==> src/rtl/dm_arbiter_pkg.sv <==
// Shared definitions for the data-memory arbiter: FSM state encodings,
// port indices and a small helper that turns a port index into a grant.
package dm_arbiter_pkg;

   localparam logic [1:0] ST_IDLE   = 2'd0;
   localparam logic [1:0] ST_ACCESS = 2'd1;
   localparam logic [1:0] ST_RESP   = 2'd2;

   localparam int PORT_CPU = 0;
   localparam int PORT_LDR = 1;

   function automatic logic [1:0] port_onehot(input logic port);
      return port ? 2'b10 : 2'b01;
   endfunction

endpackage

==> src/rtl/dm_arb_pick.sv <==
// Combinational two-way picker for the data-memory arbiter. Produces a
// one-hot winner from the request vector using either fixed CPU priority
// with a starvation override, or round-robin against the last served port.
module dm_arb_pick
   import dm_arbiter_pkg::*;
#(
   parameter bit CPU_PRIO = 1'b1
) (
   input  logic [1:0] req,
   input  logic       starve_hit,
   input  logic       rr_last,
   output logic [1:0] win
);

   // Pick the winner; an empty request vector yields an all-zero grant.
   always_comb begin
      win = 2'b00;
      if (req == 2'b01) begin
         win = port_onehot(1'b0);
      end else if (req == 2'b10) begin
         win = port_onehot(1'b1);
      end else if (req == 2'b11) begin
         if (CPU_PRIO) begin
            win = port_onehot(starve_hit);
         end else begin
            win = port_onehot(~rr_last);
         end
      end
   end

endmodule

==> src/rtl/dm_arbiter.sv <==
// Arbiter sharing the single-port data memory between the core load/store
// port (0) and the loader/debug port (1). One access in flight at a time,
// each walking IDLE -> ACCESS -> RESP; memory drive and read return are
// registered, and requester inputs are sampled only when leaving IDLE.
module dm_arbiter
   import dm_arbiter_pkg::*;
#(
   parameter int AW         = 16,
   parameter int DW         = 32,
   parameter bit CPU_PRIO   = 1'b1,
   parameter int STARVE_MAX = 4
) (
   input  logic          clk,
   input  logic          rst_f,
   input  logic          req0,
   input  logic          req1,
   input  logic          we0,
   input  logic          we1,
   input  logic [AW-1:0] addr0,
   input  logic [AW-1:0] addr1,
   input  logic [DW-1:0] wdata0,
   input  logic [DW-1:0] wdata1,
   output logic          ack0,
   output logic          ack1,
   output logic [DW-1:0] rdata0,
   output logic [DW-1:0] rdata1,
   output logic [AW-1:0] mem_addr,
   output logic          mem_we,
   output logic [DW-1:0] mem_wdata,
   input  logic [DW-1:0] mem_rdata,
   output logic [1:0]    gnt,
   output logic          busy
);

   logic [1:0] state;
   logic [3:0] starve_cnt;
   logic       rr_last;
   logic [1:0] win;
   logic       starve_hit;
   logic       grant_now;

   assign starve_hit = (starve_cnt == 4'(STARVE_MAX));
   assign grant_now  = (state == ST_IDLE) && (win != 2'b00);

   dm_arb_pick #(
      .CPU_PRIO (CPU_PRIO)
   ) u_pick (
      .req        ({req1, req0}),
      .starve_hit (starve_hit),
      .rr_last    (rr_last),
      .win        (win)
   );

   // Fairness bookkeeping, updated only on the cycle a grant is issued.
   always_ff @(posedge clk or negedge rst_f) begin
      if (!rst_f) begin
         starve_cnt <= 4'd0;
         rr_last    <= 1'b0;
      end else if (grant_now) begin
         rr_last <= win[PORT_LDR];
         if (CPU_PRIO) begin
            if (win[PORT_LDR]) begin
               starve_cnt <= 4'd0;
            end else if (req1 && (starve_cnt < 4'(STARVE_MAX))) begin
               starve_cnt <= starve_cnt + 4'd1;
            end
         end
      end
   end

   // Access sequencer: latches the winner's request, drives memory for one
   // cycle, captures read data and pulses the owning port's ack.
   always_ff @(posedge clk or negedge rst_f) begin
      if (!rst_f) begin
         state     <= ST_IDLE;
         gnt       <= 2'b00;
         busy      <= 1'b0;
         mem_addr  <= '0;
         mem_we    <= 1'b0;
         mem_wdata <= '0;
         ack0      <= 1'b0;
         ack1      <= 1'b0;
         rdata0    <= '0;
         rdata1    <= '0;
      end else begin
         case (state)
            ST_IDLE: begin
               if (grant_now) begin
                  state <= ST_ACCESS;
                  gnt   <= win;
                  busy  <= 1'b1;
                  if (win[PORT_LDR]) begin
                     mem_addr  <= addr1;
                     mem_we    <= we1;
                     mem_wdata <= wdata1;
                  end else begin
                     mem_addr  <= addr0;
                     mem_we    <= we0;
                     mem_wdata <= wdata0;
                  end
               end
            end
            ST_ACCESS: begin
               state  <= ST_RESP;
               mem_we <= 1'b0;
               if (gnt[PORT_LDR]) begin
                  ack1 <= 1'b1;
                  if (!mem_we) begin
                     rdata1 <= mem_rdata;
                  end
               end else begin
                  ack0 <= 1'b1;
                  if (!mem_we) begin
                     rdata0 <= mem_rdata;
                  end
               end
            end
            ST_RESP: begin
               state <= ST_IDLE;
               ack0  <= 1'b0;
               ack1  <= 1'b0;
               gnt   <= 2'b00;
               busy  <= 1'b0;
            end
            default: begin
               state  <= ST_IDLE;
               ack0   <= 1'b0;
               ack1   <= 1'b0;
               gnt    <= 2'b00;
               busy   <= 1'b0;
               mem_we <= 1'b0;
            end
         endcase
      end
   end

endmodule
==> config.mk <==
export PLATFORM = ihp-sg13g2
export DESIGN_NAME = dm_arbiter
export DESIGN_NICKNAME = d
export VERILOG_FILES = /design/src/rtl/dm_arbiter_pkg.sv /design/src/rtl/dm_arb_pick.sv /design/src/rtl/dm_arbiter.sv
export SDC_FILE = /design/constraint.sdc
export NUM_CORES = 1
export LEC_CHECK = 0
export BUFFER_PORTS_ARGS = -buffer_cell sg13g2_buf_2
export CAP_MARGIN = 20
export CORE_MARGIN = 24
export CORE_UTILIZATION = 25
export CTS_CLUSTER_DIAMETER = 60
export DETAILED_ROUTE_END_ITERATION = 7
export PLACE_DENSITY = 0.59
export SLEW_MARGIN = 10
export SYNTH_ARGS = -nofsm -noshare
export SYNTH_HDL_FRONTEND = slang
export SYNTH_HIERARCHICAL = 1
export SYNTH_SLANG_ARGS = --single-unit
export TNS_END_PERCENT = 1
==> constraint.sdc <==
create_clock -name clk -period 1.2 [get_ports clk]
set_input_delay 0.12 -clock clk [delete_from_list [all_inputs] [get_ports clk]]
set_output_delay 0.12 -clock clk [all_outputs]
set_load 0.05 [all_outputs]
==> ihp-sg13g2_excerpts/config.mk <==
# Excerpt of ihp-sg13g2/config.mk
# A value set with ?= is a default, which the design's own settings replace.
export DONT_USE_CELLS += \
sg13g2_lgcp_1 \
sg13g2_sighold \
sg13g2_slgcp_1 \
sg13g2_dfrbp_2
export CORE_MARGIN ?= 17.5
export PLACE_DENSITY ?= 0.65
export MIN_ROUTING_LAYER    ?= Metal2
export MAX_ROUTING_LAYER    ?= Metal5
==> ihp-sg13g2_excerpts/tech.lef <==
# Excerpt of ihp-sg13g2/lef/sg13g2_tech.lef
LAYER Metal1
  TYPE ROUTING ;
  DIRECTION HORIZONTAL ;
  PITCH 0.42 ;
  WIDTH 0.16 ;
END Metal1
LAYER Metal2
  TYPE ROUTING ;
  DIRECTION VERTICAL ;
  PITCH 0.48 ;
  WIDTH 0.20 ;
END Metal2
LAYER Metal3
  TYPE ROUTING ;
  DIRECTION HORIZONTAL ;
  PITCH 0.42 ;
  WIDTH 0.20 ;
END Metal3
LAYER Metal4
  TYPE ROUTING ;
  DIRECTION VERTICAL ;
  PITCH 0.48 ;
  WIDTH 0.20 ;
END Metal4
LAYER Metal5
  TYPE ROUTING ;
  DIRECTION HORIZONTAL ;
  PITCH 0.42 ;
  WIDTH 0.20 ;
END Metal5
# Excerpt of ihp-sg13g2/lef/sg13g2_stdcell.lef
SITE CoreSite
  CLASS CORE ;
  SIZE 0.48 BY 3.78 ;
END CoreSite
==> ihp-sg13g2_excerpts/setRC.tcl <==
# Excerpt of ihp-sg13g2/setRC.tcl
# kohm/um and pF/um, for estimates until the routed wires are extracted.
set_layer_rc -layer Metal2 -resistance 2.53519E-03 -capacitance 1.69121E-04
set_layer_rc -layer Metal3 -resistance 1.54329E-03 -capacitance 1.82832E-04
set_layer_rc -layer Metal4 -resistance 6.31424E-04 -capacitance 1.66454E-04
set_layer_rc -layer Metal5 -resistance 6.84051E-04 -capacitance 8.57431E-05
set_wire_rc -signal -resistance 2.07259E-03 -capacitance 1.73072E-04
set_wire_rc -clock -resistance 2.48603E-03 -capacitance 1.44812E-04
==> ihp-sg13g2_excerpts/cells.lib <==
/* Parts of the Liberty data used for synthesis and timing (excerpt, values as in the source).
   Cells: for some kinds of gate, the type with the most total area after synthesis (run 1). Some
   cells of the worst setup path after synthesis (run 1) are included. Delay tables are given for
   some arcs of that path. Of an arc's conditions, only those that set its delay on the path are
   kept. Everything else is left out. */
/* ihp-sg13g2/lib/sg13g2_stdcell_typ_1p20V_25C.lib */
library (sg13g2_stdcell_typ_1p20V_25C) {
  delay_model : table_lookup;
  capacitive_load_unit (1,pf);
  leakage_power_unit : "1pW";
  time_unit : "1ns";
  voltage_unit : "1V";
  nom_temperature : 25;
  nom_voltage : 1.2;
  operating_conditions (sg13g2_stdcell_typ_1p20V_25C) {
    process : 1;
    temperature : 25;
    voltage : 1.2;
  }
  lu_table_template (TIMING_DELAY_7x7ds1) {
    variable_1 : input_net_transition;
    variable_2 : total_output_net_capacitance;
  }
  cell (sg13g2_buf_8) {
    area : 23.5872;
    cell_leakage_power : 692.69;
    pin (X) {
      direction : "output";
      function : "A";
    }
    pin (A) {
      direction : "input";
      capacitance : 0.00856578;
      rise_capacitance : 0.00870885;
      fall_capacitance : 0.00842272;
    }
  }
  cell (sg13g2_dfrbpq_1) {
    area : 48.9888;
    cell_leakage_power : 510.516;
    pin (Q) {
      direction : "output";
      function : "IQ";
      timing () {
        related_pin : "CLK";
        timing_sense : non_unate;
        timing_type : rising_edge;
        cell_fall (TIMING_DELAY_7x7ds1) {
          index_1 ("0.0186, 0.0966, 0.174, 0.3294, 0.6408, 1.263, 2.5074");
          index_2 ("0.001, 0.0234, 0.039, 0.0648, 0.108, 0.18, 0.3");
          values ( \
            "0.154285, 0.209118, 0.243731, 0.300859, 0.396453, 0.555453, 0.820278", \
            "0.191894, 0.246853, 0.281603, 0.338701, 0.434144, 0.593605, 0.857955", \
            "0.217177, 0.272107, 0.306819, 0.363899, 0.459339, 0.618299, 0.883161", \
            "0.253708, 0.308658, 0.343414, 0.400468, 0.495945, 0.654813, 0.919667", \
            "0.304544, 0.359502, 0.394272, 0.451322, 0.546755, 0.705678, 0.97054", \
            "0.373717, 0.428682, 0.463415, 0.520528, 0.615938, 0.774976, 1.03977", \
            "0.460282, 0.51517, 0.549932, 0.607023, 0.702482, 0.861511, 1.12629" \
          );
        }
      }
    }
    pin (CLK) {
      direction : "input";
      capacitance : 0.00276968;
      rise_capacitance : 0.00296935;
      fall_capacitance : 0.00253673;
    }
    pin (D) {
      direction : "input";
      capacitance : 0.00141962;
      rise_capacitance : 0.00140953;
      fall_capacitance : 0.00142972;
    }
    pin (RESET_B) {
      direction : "input";
      capacitance : 0.00508666;
      rise_capacitance : 0.00509659;
      fall_capacitance : 0.00507838;
    }
    ff (IQ,IQN) {
      clear : "RESET_B'";
      clocked_on : "CLK";
      next_state : "D";
    }
  }
  cell (sg13g2_mux2_1) {
    area : 18.144;
    cell_leakage_power : 246.339;
    pin (X) {
      direction : "output";
      function : "(!S*A0)+(S*A1)";
      timing () {
        related_pin : "S";
        timing_sense : negative_unate;
        timing_type : combinational;
        when : "(A0 * !A1)";
        cell_fall (TIMING_DELAY_7x7ds1) {
          index_1 ("0.0186, 0.0966, 0.174, 0.3294, 0.6408, 1.263, 2.5074");
          index_2 ("0.001, 0.0234, 0.039, 0.0648, 0.108, 0.18, 0.3");
          values ( \
            "0.138607, 0.204684, 0.240811, 0.299048, 0.395457, 0.555442, 0.821987", \
            "0.171992, 0.237997, 0.274246, 0.332492, 0.428918, 0.58914, 0.855724", \
            "0.193266, 0.259153, 0.295551, 0.353757, 0.450214, 0.610351, 0.876965", \
            "0.223782, 0.289763, 0.326061, 0.384371, 0.480781, 0.640974, 0.90745", \
            "0.268417, 0.334422, 0.370815, 0.429111, 0.525507, 0.685743, 0.952196", \
            "0.330238, 0.396961, 0.433315, 0.491585, 0.588106, 0.748273, 1.01484", \
            "0.412935, 0.481315, 0.517845, 0.576458, 0.672935, 0.833431, 1.0999" \
          );
        }
      }
    }
    pin (A0) {
      direction : "input";
      capacitance : 0.00278055;
      rise_capacitance : 0.00282301;
      fall_capacitance : 0.00273808;
    }
    pin (A1) {
      direction : "input";
      capacitance : 0.00288461;
      rise_capacitance : 0.0029269;
      fall_capacitance : 0.00284232;
    }
    pin (S) {
      direction : "input";
      capacitance : 0.00505031;
      rise_capacitance : 0.00509659;
      fall_capacitance : 0.00500403;
    }
  }
}
# Use of the excerpt's cells after synthesis (run 1)

Cells by type:

| cell type                     | count | total area (µm²) |
|---|---|---|
| dfrbpq_1                      | 125   | 6123.6 |
| mux2_1                        | 162   | 2939.3 |
| buf_8                         | 4     | 94.3 |
| types not in the excerpt (22) | 61    | 627.7 |
| total                         | 352   | 9785.0 |

# Slew, load and delay along the worst setup path after synthesis (run 1)

OpenSTA, ideal clock, no wires.

Kind: flip-flop to flip-flop
Launch clock arrival: 0.0000 ns

Arcs:

| cell type | pins     | edges        | input transition (ns) | fanout | load (pF) | cell delay (ns) |
|---|---|---|---|---|---|---|
| dfrbpq_1  | CLK to Q | rise to fall | 0.0000                | 5      | 0.0162    | 0.1826 |
| nor4_1    | B to Y   | fall to rise | 0.0581                | 2      | 0.0053    | 0.1745 |
| nand2b_1  | A_N to Y | rise to rise | 0.1511                | 1      | 0.0026    | 0.1050 |
| and2_1    | B to X   | rise to rise | 0.0284                | 1      | 0.0027    | 0.0799 |
| buf_2     | A to X   | rise to rise | 0.0254                | 10     | 0.0334    | 0.1090 |
| buf_1     | A to X   | rise to rise | 0.0780                | 10     | 0.0510    | 0.2181 |
| mux2_1    | S to X   | rise to fall | 0.2150                | 1      | 0.0027    | 0.2064 |
| mux2_1    | A0 to X  | fall to fall | 0.0340                | 1      | 0.0014    | 0.1049 |

Arrival: 1.1803 ns
Data required time: 1.0766 ns
Setup slack: -0.1037 ns

==> results of run 1 <==
## layout make-up
cell class              count  area [µm²]
fillers                  2282       23200
flip-flops and latches    124        6080
repair buffers            352        3750
multi-input cells         196        3310
clock buffers              49        1500
inverters                   8        56.2
clock inverters             4        21.8
## worst max path at each step
| stage | startpoint | end | slack [ps] | cells past startpoint |
|---|---|---|---|---|
| final | starve_cnt[1] | mem_wdata[0] | -0.7 | 7 |
| after CTS | starve_cnt[2] | mem_wdata[27] | -20 | 8 |
| after global routing | starve_cnt[1] | mem_addr[15] | -70 | 7 |
| after global placement | starve_cnt[2] | mem_wdata[4] | -110 | 8 |
| after detailed placement | starve_cnt[2] | mem_wdata[8] | -150 | 8 |
| after floorplan | starve_cnt[0] | mem_addr[0] | -30 | 8 |
## per-layer routing
| metal | up-vias | GRT usage, % | routed length (µm) | part of all wire, % |
|---|---|---|---|---|
| Metal3 | 9 | 10.4 | 13200 | 52 |
| Metal1 | 2116 | - | - | - |
| Metal2 | 1867 | 11.6 | 12000 | 48 |
| Metal5 | - | 0 | 0 | 0 |
| Metal4 | 0 | 0 | 52 | 0.21 |
## flip-flops by register name, indices dropped and copies added (netlist names)
signal	cells
mem_wdata	32
gnt	2
rdata0	32
ack1	1
ack0	1
rdata1	32
mem_we	1
starve_cnt	4
busy	1
mem_addr	16
state	2
## report_power, final
group / total (mW) / internal [mW] / switching (mW)
Clock: 5.51 / 3.95 / 1.56
Combinational: 8.35 / 3.35 / 5.00
Sequential: 9.14 / 8.45 / 0.689
## metrics by stage
stage,hold WS (ps),utilization (%),setup WS [ps],area [µm²],setup TNS [ps]
2_1_floorplan,217,-,-27.9,9730,-1290
3_3_place_gp,276,32.9,-115,12500,-4470
3_5_place_dp,280,32.9,-146,12500,-5280
4_1_cts,3.03,38.4,-18.2,14600,-109
5_1_grt,3.97,38.8,-74.8,14700,-2260
6_report,33.8,38.8,-0.701,14700,-0.701
## repair_timing
| action | in CTS | in global routing |
|---|---|---|
| cloned | 0 | 0 |
| endpoints found under the hold margin | 65 | 0 |
| setup buffers | 0 | 1 |
| hold buffers | 33 | 0 |
| pin swaps | 1 | 2 |
| gates resized for setup | 5 | 15 |
| endpoints found under the setup margin | 52 | 61 |
## critical path, cell delays in order, from the launching register on
cell and delay [ps]:
dfrbpq_2 180, nor4_2 150, nand2b_1 100, and2_2 160, buf_8 130, buf_1 80, mux2_1 170, mux2_1 110
## cell usage in the layout (no fill, tap or decap), types with 2 or more instances in the layout
cell,count
a21oi_1,7
buf_1,32
buf_16,21
buf_2,263
buf_4,9
buf_8,43
dfrbpq_1,121
dfrbpq_2,3
dlygate4sd3_1,33
inv_1,11
mux2_1,162
mux2_2,2
nand2b_1,2
nand4_1,2
nor2_1,6
nor2b_1,4
nor4_2,2
o21ai_1,2
==> reports/metrics.csv, run 1 <==
metric,value,unit
# rows,51,
CP Capture Type,flop,
Slew Limit Fails,0,
Worst EP required,1450,ps
largest fanout on the critical path,8,
reg2reg setup slack,-0.7,ps
antenna diode count,0,
die area,60100,µm²
H-tree depth,5,
router iterations before antenna repair,4,
grt ovf,0,
worst reg2reg path depth,7,
RR Startpoint,starve_cnt[1],
setup violators final,1,
Max Fclk,0.833,GHz
LEAKAGE,1590,nW
fin crit share,100,%
Starting Density,25.6,%
vias in the first global route,4752,
Fin. Hold Viols,0,
Placed Cells,646,
Die Span Y,245,µm
Power Dens Cells,1560,nW/µm²
max-fanout violation count,1,
num ports,252,
vias,3992,
Clock Latency Late Sink,370,ps
first-pass GRT wire length,36500,µm
post-route non-filler standard cell count,733,
Post-Synthesis Mean Instance Area,27.8,µm²
crit path kind,reg -> reg,
RSZ-0062 raised after global routing,yes,
Syn. warnings,4,
die width,245,µm
share of cells above drive strength 1,47.2,%
CTS root buf,buf_8,
Worst Hold Class,in -> reg,
CP arrival,1450,ps
CTS tree,built,
final worst path period need,1200,ps
DRT Wirelength,25200,µm
ANT nets after route,0,
nets,865,
failing checks,"max-fanout violations, negative setup slack",
area grow syn2layout,51.5,%
max-slew headroom at the worst pin,91.2,%
GRT Util Overall,5.50,%
Residual DRC,0,
critical path startpoint category,flop,
n_taps,0,
Post-Synthesis Cells,349,
critical hold path startpoint,addr1[10],
vias per inst,5.45,
syn nets,483,
MaxCap Viol Count,0,
Worst Skew,5.43,ps
cts bufs inserted,49,
Max IR drop VDD,20.7,mV
Total Power,23.0,mW
post-synthesis cell area,9720,µm²
clock sinks,124,
drt initial violations,146,
Post-DP HPWL,20200,µm
Clock Tree Buf Depth,3,
hold-critical path depth,3,
RR Endpoint,mem_wdata[0],
hold path endpoint,mem_addr[10],
routed len/inst,34.4,µm
largest net degree at the start of global routing,17,
"CTS clk-pin slew, worst paths",20,ps
core area,37900,µm²
global placement routability congestion,0.583,
Slew @ Worst Pin,221,ps
status,finished with violations,
post-route setup slack,-0.701,ps
IO buf count,251,
initial antenna violation count,0,
Power figures use the tool's default switching activity.
==> inputs of run 2 (changes only) <==
--- a/config.mk
+++ b/config.mk
@@ -11,7 +11,7 @@
 export CORE_UTILIZATION = 25
 export CTS_CLUSTER_DIAMETER = 60
 export DETAILED_ROUTE_END_ITERATION = 7
-export PLACE_DENSITY = 0.59
+export PLACE_DENSITY = 0.57
 export SLEW_MARGIN = 10
 export SYNTH_ARGS = -nofsm -noshare
 export SYNTH_HDL_FRONTEND = slang
==> constraint.sdc (replaced) <==
create_clock -name clk -period 1.4 [get_ports clk]
set_input_delay 0.21 -clock clk [delete_from_list [all_inputs] [get_ports clk]]
set_output_delay 0.21 -clock clk [all_outputs]
set_load 0.05 [all_outputs]
==> reports/metrics.csv, run 2 (synthesis gave the netlist of run 1 again) <==
metric,value,unit,change
clock sinks,124,,unchanged
die width,245,µm,unchanged
cts bufs inserted,49,,unchanged
first-pass GRT wire length,37700,µm,+3.2%
CP Capture Type,flop,,
Total Power,19.6,mW,-15%
Post-DP HPWL,21000,µm,+3.7%
setup violators final,0,,-1
RSZ-0062 raised after global routing,yes,,
Worst Hold Class,in -> reg,,
Slew Limit Fails,0,,unchanged
hold-critical path depth,2,,-1
CTS tree,built,,
num ports,252,,unchanged
core area,37900,µm²,unchanged
max-fanout violation count,1,,unchanged
die area,60100,µm²,unchanged
fin crit share,96.9,%,-3.2 points
Worst Skew,5.33,ps,-0.100 ps
failing checks,max-fanout violations,,
RR Endpoint,mem_wdata[12],,
Residual DRC,0,,unchanged
Fin. Hold Viols,0,,unchanged
Clock Tree Buf Depth,3,,unchanged
Starting Density,25.6,%,unchanged
most frequent cells in the layout,"buf_2, mux2_1, dfrbpq_1",,
Max Fclk,0.737,GHz,-11%
worst path cell trace,inv_1 -> nor4_2 -> a21oi_2 -> o21ai_1 -> buf_4 -> buf_2 -> mux2_1,,
Worst path max stage delay,220,ps,+40 ps
"CTS clk-pin slew, worst paths",20,ps,about the same
Setup crit start,starve_cnt[2],,
nets,820,,-5.2%
final design utilization,36.5,%,-2.3 points
RR Startpoint,starve_cnt[2],,
largest registers,"mem_wdata: 32 flops, rdata0: 32 flops, rdata1: 32 flops",,
Worst EP required,1640,ps,+190 ps
worst reg2reg path depth,7,,unchanged
drt initial violations,157,,+7.5%
routed len/inst,37.8,µm,+9.9%
max-slew headroom at the worst pin,90.6,%,-0.60 points
MaxCap Viol Count,0,,unchanged
vias in the first global route,4563,,-4.0%
post-route setup slack,43.3,ps,+44.0 ps
ANT nets after route,0,,unchanged
share of cells above drive strength 1,48.8,%,+1.6 points
CTS root buf,buf_8,,
Max IR drop VDD,11.6,mV,-44%
Final Hold Slack,42.4,ps,+8.66 ps
setup_tns,0,ps,+0.701 ps
critical path startpoint category,flop,,
critical hold path startpoint,mem_rdata[18],,
status,finished with violations,,
hold path endpoint,rdata0[18],,
n_taps,0,,unchanged
Slew @ Worst Pin,236,ps,+15.0 ps
Power Dens Cells,1410,nW/µm²,-9.6%
final worst path period need,1360,ps,+156 ps
Clock Latency Late Sink,360,ps,about the same
grt ovf,0,,unchanged
"most common cell after layout, fill and taps aside",buf_2,,
initial antenna violation count,0,,unchanged
antenna diode count,0,,unchanged
vias per inst,5.67,,+4.1%
Die Span Y,245,µm,unchanged
DRT Wirelength,26000,µm,+3.1%
largest net degree at the start of global routing,17,,unchanged
Crit-path slowest cell,o21ai_1,,
global placement routability congestion,0.609,,+4.5%
area grow syn2layout,42.5,%,
# rows,51,,unchanged
LEAKAGE,1630,nW,+2.2%
GRT Util Overall,5.70,%,+0.21 points
reg2reg setup slack,40,ps,+40 ps
crit path kind,reg -> reg,,
vias,3899,,-2.3%
largest fanout on the critical path,7,,-1
H-tree depth,5,,unchanged
router iterations before antenna repair,4,,unchanged
IO buf count,251,,unchanged
CP arrival,1600,ps,+150 ps
DP Worst Slack,-38.6,ps,+107 ps
run 2: cell count changes in the layout (fill, tap and decap cells not counted), sizes merged:
cell / delta
dlygate4sd3: -33
buf: -12
run 2: layout make-up:
type | count | area, µm²
Clock buffer | 49 | 1500
Clock inverter | 4 | 21.8
Fill cell | 2331 | 24100
Inverter | 8 | 56.2
Multi-Input combinational cell | 196 | 3310
Sequential cell | 124 | 6070
Timing Repair Buffer | 307 | 2880
run 2: per-layer routing:
layer / vias up / GRT usage, % / wire length (µm)
Metal1: 2026 / - / -
Metal2: 1836 / 12.8 / 12800
Metal3: 37 / 10.2 / 12900
Metal4: 0 / 0 / 303
Metal5: - / 0 / 0
run 2: worst max-delay path: cells and delay by family, from the launching register on:
kind / cells / cell delay (ps)
compound gates: 2 / 330
buf+inv: 3 / 380
flops: 1 / 170
mux: 1 / 180
simple gates: 1 / 190
run 2: power by group:
group,switching [mW],internal [mW],total [mW]
clock network,1.36,3.39,4.75
logic,4.31,2.65,6.96
registers,0.618,7.24,7.85
run 2: how the worst max path moves through the flow:
| stage | slack (ps) | cells past startpoint | to |
|---|---|---|---|
| final | 40 | 7 | mem_wdata[12] |
| after global routing | -30 | 7 | mem_wdata[9] |
| after CTS | -0.2 | 8 | mem_wdata[2] |
| after detailed placement | -40 | 8 | mem_addr[14] |
| after global placement | 10 | 7 | mem_wdata[10] |
| after floorplan | 100 | 7 | mem_addr[0] |
run 2: what timing repair did:
action	CTS	global route
setup buffers	0	0
resized for setup	2	5
pin swaps	0	0
gates cloned	0	0
hold buffers	0	0
endpoints found under the setup margin	8	52
run 2: stage by stage:
step	instances	area (µm²)
floorplan	349	9720
global placement	635	12300
detailed placement	635	12300
CTS	688	13800
global route	688	13800
finish	688	13800
